==> config.mk <==
export PLATFORM = asap7
export DESIGN_NAME = instruction_encoder
export DESIGN_NICKNAME = d
export VERILOG_FILES = /design/src/rtl/instruction_encoder.sv
export SDC_FILE = /design/constraint.sdc
export NUM_CORES = 1
export LEC_CHECK = 0
export BUFFER_PORTS_ARGS = -buffer_cell BUFx4_ASAP7_75t_R
export CORE_UTILIZATION = 55
export CORNER = WC
export DETAILED_ROUTE_END_ITERATION = 6
export PLACE_DENSITY = 0.79
export SYNTH_ARGS = -nofsm -noshare
export SYNTH_HDL_FRONTEND = slang
export SYNTH_SLANG_ARGS = --single-unit
==> constraint.sdc <==
# times in ps, capacitances in fF
create_clock -name clk -period 400 [get_ports clk]
set_input_delay 60 -clock clk [delete_from_list [all_inputs] [get_ports clk]]
set_output_delay 60 -clock clk [all_outputs]
set_load 2 [all_outputs]
==> src/rtl/instruction_encoder.sv <==
// instruction_encoder: packs MIPS32 encode requests into 32-bit words behind a small output FIFO.
// Define INSTR_ENCODER_NOP_PAD_EN to append a delay-slot NOP after every jr/beq/j/jal.
module instruction_encoder #(
  parameter int FIFO_DEPTH = 2,
  parameter int CNT_W      = 16
) (
  input  logic             clk,
  input  logic             rst,
  input  logic             in_valid,
  output logic             in_ready,
  input  logic [3:0]       in_op,
  input  logic [4:0]       in_rs,
  input  logic [4:0]       in_rt,
  input  logic [4:0]       in_rd,
  input  logic [15:0]      in_imm16,
  input  logic [25:0]      in_target,
  output logic             out_valid,
  input  logic             out_ready,
  output logic [31:0]      out_instr,
  output logic             err_pulse,
  output logic [CNT_W-1:0] enc_count
);
  localparam int AW = $clog2(FIFO_DEPTH);
  localparam int CW = AW + 1;
  localparam logic [CW-1:0] DEPTH = CW'(FIFO_DEPTH);
  typedef enum logic {IDLE, PAD} state_t;
  state_t            state_q, state_d;
  logic [31:0]       mem_q [FIFO_DEPTH];
  logic [AW-1:0]     wr_ptr_q, rd_ptr_q;
  logic [CW-1:0]     cnt_q, cnt_d;
  logic              err_q;
  logic [CNT_W-1:0]  enc_q;
  logic              accept, op_ok, push_req, pad_push, push, pop;
  logic [31:0]       word, push_word;
  always_comb begin
    word = '0;
    case (in_op)
      4'd0:    word = {6'h00, in_rs, in_rt, in_rd, 5'b0, 6'h21};
      4'd1:    word = {6'h00, in_rs, in_rt, in_rd, 5'b0, 6'h23};
      4'd2:    word = {6'h00, in_rs, 15'b0, 6'h08};
      4'd3:    word = 32'h0000000c;
      4'd4:    word = {6'h0d, in_rs, in_rt, in_imm16};
      4'd5:    word = {6'h0f, 5'b0, in_rt, in_imm16};
      4'd6:    word = {6'h23, in_rs, in_rt, in_imm16};
      4'd7:    word = {6'h2b, in_rs, in_rt, in_imm16};
      4'd8:    word = {6'h04, in_rs, in_rt, in_imm16};
      4'd9:    word = {6'h02, in_target};
      4'd10:   word = {6'h03, in_target};
      default: word = '0;
    endcase
  end
  assign op_ok     = in_op <= 4'd10;
  assign accept    = in_valid && in_ready;
  assign push_req  = accept && op_ok;
  assign push      = push_req || pad_push;
  assign push_word = pad_push ? 32'h0 : word;
  assign out_valid = cnt_q != '0;
  assign pop       = out_valid && out_ready;
  assign out_instr = out_valid ? mem_q[rd_ptr_q] : 32'h0;
  assign cnt_d     = cnt_q + CW'(push) - CW'(pop);
  assign err_pulse = err_q;
  assign enc_count = enc_q;
  always_ff @(posedge clk or posedge rst)
    if (rst) state_q <= IDLE;
    else     state_q <= state_d;
`ifdef INSTR_ENCODER_NOP_PAD_EN
  logic is_cf;
  assign is_cf = in_op == 4'd2 || in_op == 4'd8 || in_op == 4'd9 || in_op == 4'd10;
  always_comb
    state_d = state_q == IDLE ? ((push_req && is_cf) ? PAD : IDLE) : (pad_push ? IDLE : PAD);
`else
  always_comb state_d = IDLE;
`endif
  // A pending pad NOP waits for space and blocks new requests meanwhile.
  always_comb begin
    in_ready = state_q == IDLE && cnt_q < DEPTH;
    pad_push = state_q == PAD && cnt_q < DEPTH;
  end
  always_ff @(posedge clk or posedge rst)
    if (rst) begin
      cnt_q    <= '0;
      wr_ptr_q <= '0;
      rd_ptr_q <= '0;
      err_q    <= 1'b0;
      enc_q    <= '0;
    end else begin
      cnt_q    <= cnt_d;
      wr_ptr_q <= wr_ptr_q + AW'(push);
      rd_ptr_q <= rd_ptr_q + AW'(pop);
      err_q    <= accept && !op_ok;
      enc_q    <= enc_q + CNT_W'(push);
    end
  always_ff @(posedge clk)
    if (push) mem_q[wr_ptr_q] <= push_word;
endmodule

After elaboration in Yosys (flattened, before gate mapping)
Memory sizes are Yosys's and may differ from the RTL's.
Cells that the tools add are included.
Widths: inputs -> output; s select.
Word-level totals
  register bits after elaboration: 21
  output and inout bits: 51
  memory bits (writable): 64
  memories: 1
  logic and storage cells: 34
  bits of input ports: 65
Memories
  mem_q: words 2, width 32, read ports 1, clocked after Yosys merged registers in 0, write ports 1, RTL line 28  | logic [31:0] mem_q [FIFO_DEPTH];
Operators by class
  mux-type cells: 4
  reductions and logical operators: 7
  order comparisons: 2
  eq/ne operators: 10
  add/subtract/negate cells: 5
Operator list (count)
  $pmux 32 s11: 1
  $mux 32: 1
  $add 16x1->16: 1
  $eq 4x3->1 const B: 4
  $eq 4x4->1 const B: 3
  $eq 4x2->1 const B: 2
  $eq 4x1->1 const B: 1
  $le 4x4->1 const B: 1
  $logic_and 1x1->1: 4
  $logic_not 4->1: 1
  $add 1x1->1: 2
  $add 2x1->2: 1
  $lt 2x2->1 const B: 1
  $mux 1: 2
  $reduce_bool 2->1: 1
  $sub 2x1->2: 1
  $logic_not 1->1: 1

Logic depth before layout (Yosys ltp)
Gate-level depths: netlist of run 1.
  depth after elaboration: 5
  mapped depth: 7
  mapped depth without buffers: 4

Worst setup path before layout of run 1
OpenSTA, ideal clock, no wires.
  kind: register to register
  start: reg enc_q[6] (netlist: enc_count[6])
  end: reg enc_q[14] (netlist: enc_count[14])
  buffers on the path: 0
  clock period less this slack: 379.0 ps
  data required time: 361.9 ps
  library setup time: 38.1 ps
  arrival time: 340.9 ps
  setup slack: 21.0 ps
  cell stages (with the launch flop): 5
  path through: DFFASRHQNx1 > OR4x1 > OR3x1 > OR5x1 > XNOR2x1
Between the ends
  longest elaborated chain between the ends: 1
RTL lines
  from (decl): RTL line 32  | logic [CNT_W-1:0] enc_q;
  from (signal assigned): RTL line 91  | enc_q <= enc_q + CNT_W'(push);
  $add 16x1->16: RTL line 91
Every way passes these cells.

Worst setup path after layout of run 1
  start: reg cnt_q[1]
  end: mem mem_q[0][6]
Between the ends
  longest elaborated chain between the ends: 5
RTL lines
  from (decl): RTL line 30  | logic [CW-1:0] cnt_q, cnt_d;
  from (signal assigned): RTL line 87  | cnt_q <= cnt_d;
  $lt 2x2->1
  $logic_and 1x1->1: RTL line 53  | assign accept = in_valid && in_ready;
  $logic_and 1x1->1: RTL line 54  | assign push_req = accept && op_ok;
  $mux 1: RTL line 94  | if (push) mem_q[wr_ptr_q] <= push_word;
  $mux 1 (implied by the code): RTL line 94
  to (decl): RTL line 28
Every way passes these cells.

==> results of run 1 <==
-- cells in the mapped netlist (6+ instances only) --
cell / n
NAND2x1: 96
BUFx2: 52
XNOR2x2: 8
AO21x1: 21
BUFx3: 8
DFFASRHQNx1: 21
AO32x1: 6
OR3x1: 10
OA31x2: 29
OA211x2: 32
OA21x2: 58
DFFHQNx1: 62
AND2x2: 17
INVx1: 52
XNOR2x1: 7
-- routing by layer --
| layer | vias up | routed length (um) | share of wire | track usage |
|---|---|---|---|---|
| M2 | 2697 | 536 | 0.36 | 0.216 |
| M6 | 0 | 0 | 0 | 0 |
| M5 | 0 | 95 | 0.064 | 0.0485 |
| M1 | 1957 | - | - | - |
| M3 | 333 | 709 | 0.48 | 0.202 |
| M4 | 94 | 147 | 0.099 | 0.0266 |
| M7 | - | 0 | 0 | 0 |
-- power groups by stage --
stage	Sequential [W]	Combinational [W]	Clock, W
after CTS	0.000414	0.000723	0.000133
after global placement	0.000420	0.000610	0
after global routing	0.000421	0.000768	0.000139
after detailed placement	0.000421	0.000617	0
final	0.000415	0.000737	0.000133
after floorplan	0.000419	0.000497	0
-- stage by stage --
stage,cells,util,worst slack (ps),power (W),setup TNS [ps]
after detailed placement,699,0.659,13.1,0.00104,0
final,737,0.713,-39.0,0.00129,-2254
after floorplan,545,-,21.0,0.000916,0
after CTS,723,0.702,-34.4,0.00127,-956
after global placement,699,0.659,20.7,0.00103,0
after global routing,737,0.713,-48.8,0.00133,-3263
-- sequential cells by signal, indices dropped and copies added, names as in the netlist --
signal,count
rd_ptr_q,1
cnt_q,2
mem_q,62
wr_ptr_q,1
err_pulse,1
enc_count,16
-- how the worst max path moves through the flow --
stage                     depth (start not counted)  slack, ps    startpoint       endpoint
after floorplan                                   4         21  enc_count[6]  enc_count[14]
after global placement                            6         21      in_op[0]   mem_q[0][25]
after detailed placement                          6         13      in_op[0]   mem_q[1][21]
after CTS                                         5        -34      rd_ptr_q   out_instr[5]
after global routing                              4        -49      cnt_q[1]  out_instr[16]
final                                             8        -39      cnt_q[1]    mem_q[0][6]
-- critical path, cell delays in order (launching register included) --
cell         delay (ps)
DFFASRHQNx1         110
BUFx2                40
BUFx2                32
BUFx2                39
NAND3x1              17
AO21x2               50
BUFx10               52
NAND2x1              25
OA31x2               43
-- repair_timing --
action,CTS,global route
setup endpoints to repair,31,53
pin swaps,31,7
setup buffers,2,11
cloned,5,3
resized for setup,86,11
hold endpoints to repair,1,0
hold buffers,1,0
-- final cells by class --
type                       count  area, sq um
clock inverter                 2        0.146
fill                         649         35.7
sequential                    83         26.0
tie                           22        0.962
timing repair buffer         160         18.3
multi-input combinational    321         36.6
inverter                      53         2.33
clock buffer                  14         1.82
tap                           82         2.39
-- kinds of logic (layout without fill, tap and decap cells) --
| kind of cell | Yosys count | count (layout) | share of synthesized area |
|---|---|---|---|
| DFF | 83 | 83 | 0.371 |
| xor gates and xnor gates | 17 | 17 | 0.0403 |
| buffers and inverters | 119 | 229 | 0.109 |
| AOI/OAI and AO/OA | 160 | 160 | 0.293 |
| other | 2 | 22 | 0.00125 |
| and+or+nand+nor | 144 | 144 | 0.185 |
==> flow_summary_export.csv, run 1 <==
group,metric,value,unit
final_layout,layout_common_cells,"BUFx4, NAND2x1, DFFHQNx1",
yosys,ys_ff_latch,83,
routing,drtAntennaViolNets,0,
die,die_w,13.3,um
yosys,syn-cell-area,70.1,sq um
worst_hold_path,hold_end,"cnt_q[1]",
clock_tree,clkLatencyLatePin,93,ps
die,num_rows,41,
place,gp_congestion,0.537,
timing,rsz0062_at_grt,"true",
routing,drc_errors,0,
worst_hold_path,holdPathStages,3,
timing,fmax,2280,MHz
power_and_ir_drop,leakagePower,1060,nW
grt,grt_overflow_total,0,
timing,skew,5.80,ps
worst_hold_path,hp-start,"out_ready",
place,placed_cell_area,82.0,sq um
clock_tree,htree_levels,3,
clock_tree,cts.clk_slew.worst_paths,38,ps
yosys,synthArstFlopShare,0.253,
critical_path,reg2reg_depth,8,
clock_tree,cts_buffers,9,
clock_tree,cts_tree,"done",
yosys,yosysTopAreaCell,"DFFHQNx1",
timing,layout_min_cycle_time,439,ps
place,detailed_place_hpwl,1000,um
routing,vias,5081,
yosys,ys_warn_count,1,
grt,grt_pass1_vias,4844,
clock_tree,clock_sinks,83,
timing,maxSlewHeadroom,0.131,
final_layout,antenna_cells,0,
grt,grt_pass1_wl,2280,um
critical_path,end_kind,"flip-flop",
routing,viasPerCell,6.89,
clock_tree,cts_buffer_depth,2,
routing,wirelength,1490,um
timing,min_period_over_period,1.10,
yosys,yosys-top-cells-area,"DFFHQNx1, NAND2x1, DFFASRHQNx1, OA31x2, OA21x2",
power_and_ir_drop,clkPwrFrac,0.103,
critical_path,r2r_end,"mem_q[0][6]",
timing,holdWs,10.3,ps
die,core-area,124,sq um
grt,grt_max_degree,29,
critical_path,cp.required,474,ps
clock_tree,clockRootBuffer,"BUFx4",
power_and_ir_drop,pwr-share-comb,0.574,
timing,tightest_slew,278,ps
final_layout,fin_area,88.6,sq um
die,die_area,177,sq um
power_and_ir_drop,seq_power_share,0.323,
critical_path,critical_path_class,"reg2reg",
timing,setup_viol,95,
die,initial_core_util,0.564,
status,violations,"negative setup slack",
routing,routedWlPerCell,2.02,um
yosys,netlist_instances,525,
yosys,yosysUniqueCellTypes,36,
critical_path,crit_arrival,513,ps
timing,worst_slack,-39.0,ps
timing,hold_viol,0,
power_and_ir_drop,peakVddDrop,9.65,mV
yosys,synth_area_per_cell,0.134,sq um
final_layout,area_growth,26.4,%
critical_path,critPathLaunchType,"flip-flop",
die,die_height,13.3,um
routing,first_iter_violations,94,
worst_hold_path,hold_class,"in2reg",
final_layout,layout_commonest_cell,"BUFx4",
yosys,ys_seq_area_frac,0.371,
die,io_pins,116,
power_and_ir_drop,power.share.switching,0.328,
grt,grt_usage,0.100,
routing,dr.pass1.iters,2,
power_and_ir_drop,internal-power,0.000863,W
final_layout,fin_nets,715,
critical_path,r2r-start,"cnt_q[1]",
place,io_buffers,114,
status,status,"finished, violations left",
power_and_ir_drop,switchingPower,0.000421,W
critical_path,rrSetupSlack,-39,ps
critical_path,cp_max_fo,28,
timing,slew_violations,0,
yosys,netlist.area_leader.share,0.258,
final_layout,drive_gt1_frac,0.513,
run,drv_cap,0,
power_and_ir_drop,power_density,14500,nW/um^2
yosys,synth_top_flop_cell,"DFFHQNx1",
Note: power is estimated with default switching activity, not from simulation.
==> run 2: changes to the inputs <==
--- a/config.mk
+++ b/config.mk
@@ -10,6 +10,7 @@
 export CORNER = WC
 export DETAILED_ROUTE_END_ITERATION = 6
 export PLACE_DENSITY = 0.79
+export SLEW_MARGIN = 10
 export SYNTH_ARGS = -nofsm -noshare
 export SYNTH_HDL_FRONTEND = slang
 export SYNTH_SLANG_ARGS = --single-unit
==> constraint.sdc (replaced) <==
# times in ps, capacitances in fF
create_clock -name clk -period 400 [get_ports clk]
set_input_delay 60 -clock clk [delete_from_list [all_inputs] [get_ports clk]]
set_output_delay 60 -clock clk [all_outputs]
set_load 1 [all_outputs]
==> run 2 against run 1 <==
Global-route usage is essentially flat. Sequential share of layout area down 0.14 points. Core utilization rose by 0.35 points. Sequential cell count did not move. Clock skew shrank 0.58 ps. Critical path type is now reg2out. Power shrank 1.9%. Wire length about the same. Cell count grew 0.27%. The flow still finishes with violations (negative setup slack). Hold slack worse by 3.8 ps. Highest routed layer unchanged. Die area unchanged. First-iteration DRC count decreased by 6.4%. Largest power group unchanged. Clock power hardly changed.
==> flow_summary_export.csv, run 2 (synthesis gave the netlist of run 1 again) <==
group,metric,value,unit
worst_hold_path,hold_class,"in2async",
critical_path,path_cells,"BUFx6f, BUFx12f, NAND2x2, OA211x2, BUFx6f",
routing,wl_m4,148,um
timing,worst_slack,-31.3,ps
clock_tree,cts_buffers,9,
final_layout,layout_common_cells,"BUFx4, NAND2x1, DFFHQNx1",
critical_path,critPathLaunchType,"flip-flop",
timing,rsz0062_at_grt,"true",
place,dp_slack,13.1,ps
routing,route.m3.wl,705,um
routing,drt-m2-wl,540,um
critical_path,crit_arrival,371,ps
clock_tree,clockRootBuffer,"BUFx4",
power_and_ir_drop,peakVddDrop,9.43,mV
critical_path,end_kind,"output port",
place,detailed_place_hpwl,1000,um
routing,drc_errors,0,
critical_path,cpPeakStageDelay,93,ps
final_layout,nFillCells,643,
run,drv_cap,0,
routing,dr.pass1.iters,2,
die,num_rows,41,
grt,grt_pass1_wl,2290,um
timing,setup_viol,104,
die,die_w,13.3,um
clock_tree,cts.clk_slew.worst_paths,38,ps
final_layout,layout_commonest_cell,"BUFx4",
critical_path,cp.required,340,ps
final_layout,fin_nets,717,
die,initial_core_util,0.564,
clock_tree,cts_buffer_depth,2,
timing,tightest_slew,142,ps
final_layout,fin_util,0.716,
critical_path,critical_path_class,"reg2out",
grt,grt_max_degree,29,
routing,first_iter_violations,88,
clock_tree,htree_levels,3,
routing,routedWlPerCell,2.01,um
routing,viasPerCell,6.86,
die,die_height,13.3,um
critical_path,cpMostUsedCell,"BUFx6f",
routing,wirelength,1490,um
clock_tree,clock_sinks,83,
place,gp_congestion,0.537,
final_layout,antenna_cells,0,
critical_path,slowest_stage,"DFFASRHQNx1",
clock_tree,clkLatencyLatePin,93,ps
timing,hold_viol,0,
place,io_buffers,114,
timing,fmax,2320,MHz
power_and_ir_drop,leakagePower,1070,nW
timing,skew,5.22,ps
timing,maxSlewHeadroom,0.558,
grt,grt_usage,0.100,
routing,vias,5073,
clock_tree,cts_tree,"done",
timing,layout_min_cycle_time,431,ps
status,violations,"negative setup slack",
die,io_pins,116,
timing,slew_violations,0,
status,status,"finished, violations left",
final_layout,drive_gt1_frac,0.516,
power_and_ir_drop,power_density,14200,nW/um^2
final_layout,largest_register,"mem_q",
critical_path,rrSetupSlack,-29,ps
critical_path,cp_max_fo,7,
final_layout,largest_register_ffs,62,
grt,grt_overflow_total,0,
routing,drtAntennaViolNets,0,
grt,grt_pass1_vias,4843,
die,core-area,124,sq um
die,die_area,177,sq um
final_layout,area_growth,27.0,%
timing,min_period_over_period,1.08,
[run 2: report_power, final]
group | internal (W) | total, W | switching (W)
Sequential | 0.000346 | 0.000416 | 0.0000694
Clock | 0.0000670 | 0.000133 | 0.0000655
Combinational | 0.000453 | 0.000713 | 0.000260
[run 2: critical path: cells and delay by family, from the launching register on]
| kind | cells | cell delay, ps |
|---|---|---|
| buffers and inverters | 3 | 112 |
| flip-flops | 1 | 93 |
| AO/OA/AOI/OAI | 1 | 59 |
| AND/OR/NAND/NOR | 1 | 12 |
[run 2: timing repair]
action                     4_1_cts  5_1_grt
gates resized for setup         87       16
pin swaps                       31        6
hold buffers                     1        0
setup buffers                    2       13
hold endpoints to repair         1        0
setup endpoints to repair       31       53
gates cloned                     5        3
[run 2: area by class of cell]
class	instances	area [sq um]	share of cell area
sequential	83	26.0	0.292
timing repair buffer	162	18.7	0.210
inverter	53	2.35	0.0264
clock buffer	14	1.82	0.0205
clock inverter	2	0.146	0.00164
tap	82	2.39	0.0269
multi-input combinational	321	36.6	0.411
tie	22	0.962	0.0108
[run 2: metrics by stage]
stage / setup TNS [ps] / hold slack (ps) / instance area, sq um / std cells / power (W)
after CTS: -921 / 6.95 / 87.3 / 723 / 0.00124
after global routing: -3500 / 1.84 / 89.1 / 739 / 0.00130
after global placement: 0 / 96.8 / 82.0 / 699 / 0.00100
final: -2170 / 6.47 / 89.1 / 739 / 0.00126
after detailed placement: 0 / 97.5 / 82.0 / 699 / 0.00101
after floorplan: 0 / 63.2 / 71.0 / 545 / 0.000887
[run 2: metal layers]
metal / share of wire / vias to the layer above / GRT usage
M2: 0.36 / 2688 / 0.216
M1: - / 1961 / -
M6: 0 / 0 / 0
M7: 0 / - / 0
M3: 0.47 / 334 / 0.202
M5: 0.063 / 0 / 0.0485
M4: 0.099 / 90 / 0.0266
[run 2: worst paths after layout]
path / start / cells after the start / to
max: rd_ptr_q / 5 / out_instr[28]
max reg2reg: cnt_q[1] / 8 / mem_q[0][6]
max in group asynchronous: rst / 2 / enc_count[4]
min: rst / 2 / rd_ptr_q
min in group clk: out_ready / 3 / cnt_q[1]
min reg2reg: mem_q[1][1] / 2 / mem_q[1][1]
==> run 3: changes to the inputs <==
--- a/config.mk
+++ b/config.mk
@@ -9,7 +9,9 @@
 export CORE_UTILIZATION = 55
 export CORNER = WC
 export DETAILED_ROUTE_END_ITERATION = 6
+export GPL_ROUTABILITY_DRIVEN = 0
 export PLACE_DENSITY = 0.79
+export RECOVER_POWER = 50
 export SLEW_MARGIN = 10
 export SYNTH_ARGS = -nofsm -noshare
 export SYNTH_HDL_FRONTEND = slang
==> run 3 against run 2 <==
The run still ends with negative setup slack unresolved. Register-to-register slack hardly changed. Hold slack better by 4.0 ps. Sequential cell count stayed put. Clock-buffer cell count stayed put. Design area hardly changed. Core utilization hardly changed. Setup slack stayed put. First-iteration DRC count stayed put. Power hardly changed.
==> flow_summary_export.csv, run 3 (synthesis gave the netlist of run 1 again) <==
group,metric,value,unit
routing,vias,5073,
grt,grt_max_degree,29,
clock_tree,cts.clk_slew.worst_paths,38,ps
critical_path,critPathLaunchType,"flip-flop",
timing,layout_min_cycle_time,431,ps
routing,dr.pass1.iters,2,
status,status,"finished, violations left",
critical_path,slowest_stage,"DFFASRHQNx1",
routing,routedWlPerCell,2.01,um
clock_tree,clock_sinks,83,
die,die_w,13.3,um
critical_path,critical_path_class,"reg2out",
power_and_ir_drop,fin_total_pwr,0.00126,W
timing,maxSlewHeadroom,0.125,
final_layout,layout_commonest_cell,"BUFx4",
power_and_ir_drop,power_density,14200,nW/um^2
grt,grt_pass1_wl,2290,um
clock_tree,clkLatencyLatePin,93,ps
clock_tree,htree_levels,3,
final_layout,fin_util,0.716,
place,placed_cell_area,82.0,sq um
die,die_area,177,sq um
timing,fin_tns_setup,-2170,ps
critical_path,cpMostUsedCell,"BUFx6f",
power_and_ir_drop,power.share.switching,0.313,
critical_path,path_cells,"BUFx6f, BUFx12f, NAND2x2, OA211x2, BUFx6f",
clock_tree,clockRootBuffer,"BUFx4",
final_layout,area_growth,27.0,%
clock_tree,cts_buffers,9,
critical_path,worst-path-stages,5,
power_and_ir_drop,switchingPower,0.000394,W
power_and_ir_drop,peakVddDrop,9.43,mV
power_and_ir_drop,clkPwrFrac,0.105,
critical_path,critPathLaunch,"rd_ptr_q",
critical_path,crit_path_end,"out_instr[28]",
die,core-area,124,sq um
power_and_ir_drop,seq_power_share,0.330,
critical_path,crit_arrival,371,ps
critical_path,rrSetupSlack,-29,ps
timing,skew,5.22,ps
routing,drc_errors,0,
timing,slew_violations,0,
routing,first_iter_violations,88,
critical_path,cp.required,340,ps
timing,tightest_slew,280,ps
critical_path,cpPeakStageDelay,93,ps
timing,min_period_over_period,1.08,
power_and_ir_drop,pwr-share-comb,0.565,
worst_hold_path,hold_class,"in2reg",
grt,grt_usage,0.100,
critical_path,cp_max_fo,7,
clock_tree,cts_tree,"done",
status,violations,"negative setup slack",
critical_path,critPathBufInv,3,
final_layout,antenna_cells,0,
final_layout,layout_common_cells,"BUFx4, NAND2x1, DFFHQNx1",
power_and_ir_drop,leakagePower,1070,nW
place,dp_slack,13.1,ps
critical_path,end_kind,"output port",
final_layout,fin_nets,717,
critical_path,r2r-start,"cnt_q[1]",
timing,hold_viol,0,
run,drv_cap,0,
final_layout,largest_register,"mem_q",
critical_path,reg2reg_depth,8,
final_layout,drive_gt1_frac,0.514,
die,io_pins,116,
clock_tree,cts_buffer_depth,2,
die,die_height,13.3,um
grt,grt_overflow_total,0,
critical_path,cp_top_family,"buffers and inverters",
routing,wirelength,1490,um
die,num_rows,41,
power_and_ir_drop,internal-power,0.000866,W
die,initial_core_util,0.564,
critical_path,r2r_end,"mem_q[0][6]",
final_layout,largest_register_ffs,62,
timing,fmax,2320,MHz
grt,grt_pass1_vias,4843,
routing,drtAntennaViolNets,0,
final_layout,fin_area,89.0,sq um
routing,viasPerCell,6.86,
timing,setup_viol,104,
timing,worst_slack,-31.3,ps
place,detailed_place_hpwl,1000,um
place,io_buffers,114,
timing,rsz0062_at_grt,"true",
==> run 3: how the worst min path moves through the flow <==
| stage | from | endpoint | slack (ps) | cells after the start |
|---|---|---|---|---|
| floorplan | in_valid | err_pulse | 63 | 1 |
| global placement | mem_q[1][27] | mem_q[1][27] | 97 | 2 |
| detailed placement | mem_q[1][1] | mem_q[1][1] | 97 | 2 |
| CTS | out_ready | cnt_q[1] | 7 | 3 |
| global route | out_ready | cnt_q[1] | 2 | 3 |
| finish | out_ready | cnt_q[1] | 10 | 3 |
==> run 3: power by group through the flow <==
stage	clock, W	combinational, W	sequential, W
2_1_floorplan	0	0.000469	0.000418
3_5_place_dp	0	0.000588	0.000421
3_3_place_gp	0	0.000581	0.000420
4_1_cts	0.000133	0.000695	0.000415
5_1_grt	0.000139	0.000744	0.000422
6_report	0.000133	0.000713	0.000416
==> run 3: per-layer routing <==
layer	GRT usage	up-vias	wire, um
M3	0.202	334	705
M6	0	0	0
M2	0.216	2688	540
M5	0.0485	0	94
M1	-	1961	-
M4	0.0266	90	148
M7	0	-	0
==> run 3: what timing repair did <==
| item | 4_1_cts | 5_1_grt |
|---|---|---|
| cloned | 5 | 3 |
| setup endpoints to repair | 31 | 53 |
| setup buffers | 2 | 13 |
| resized for setup | 87 | 16 |
| endpoints found under the hold margin | 1 | 0 |
| hold buffers | 1 | 0 |
| pin swaps | 31 | 6 |
==> run 3: cell type report <==
class / count / area [sq um]
clock buffer: 14 / 1.82
clock inverter: 2 / 0.146
fill: 644 / 35.3
inverter: 53 / 2.33
multi-input combinational: 321 / 36.6
sequential: 83 / 26.0
tap: 82 / 2.39
tie: 22 / 0.962
timing repair buffer: 162 / 18.7
==> run 3: stage by stage <==
step	instances	hold slack [ps]
3_5_place_dp	699	97.5
5_1_grt	739	1.84
3_3_place_gp	699	96.8
6_report	739	10.5
4_1_cts	723	6.95
2_1_floorplan	545	63.2
==> run 3: tightest hold or removal path: stages <==
cell and delay [ps]:
BUFx4 30, OR3x1 26, NAND2x1 14
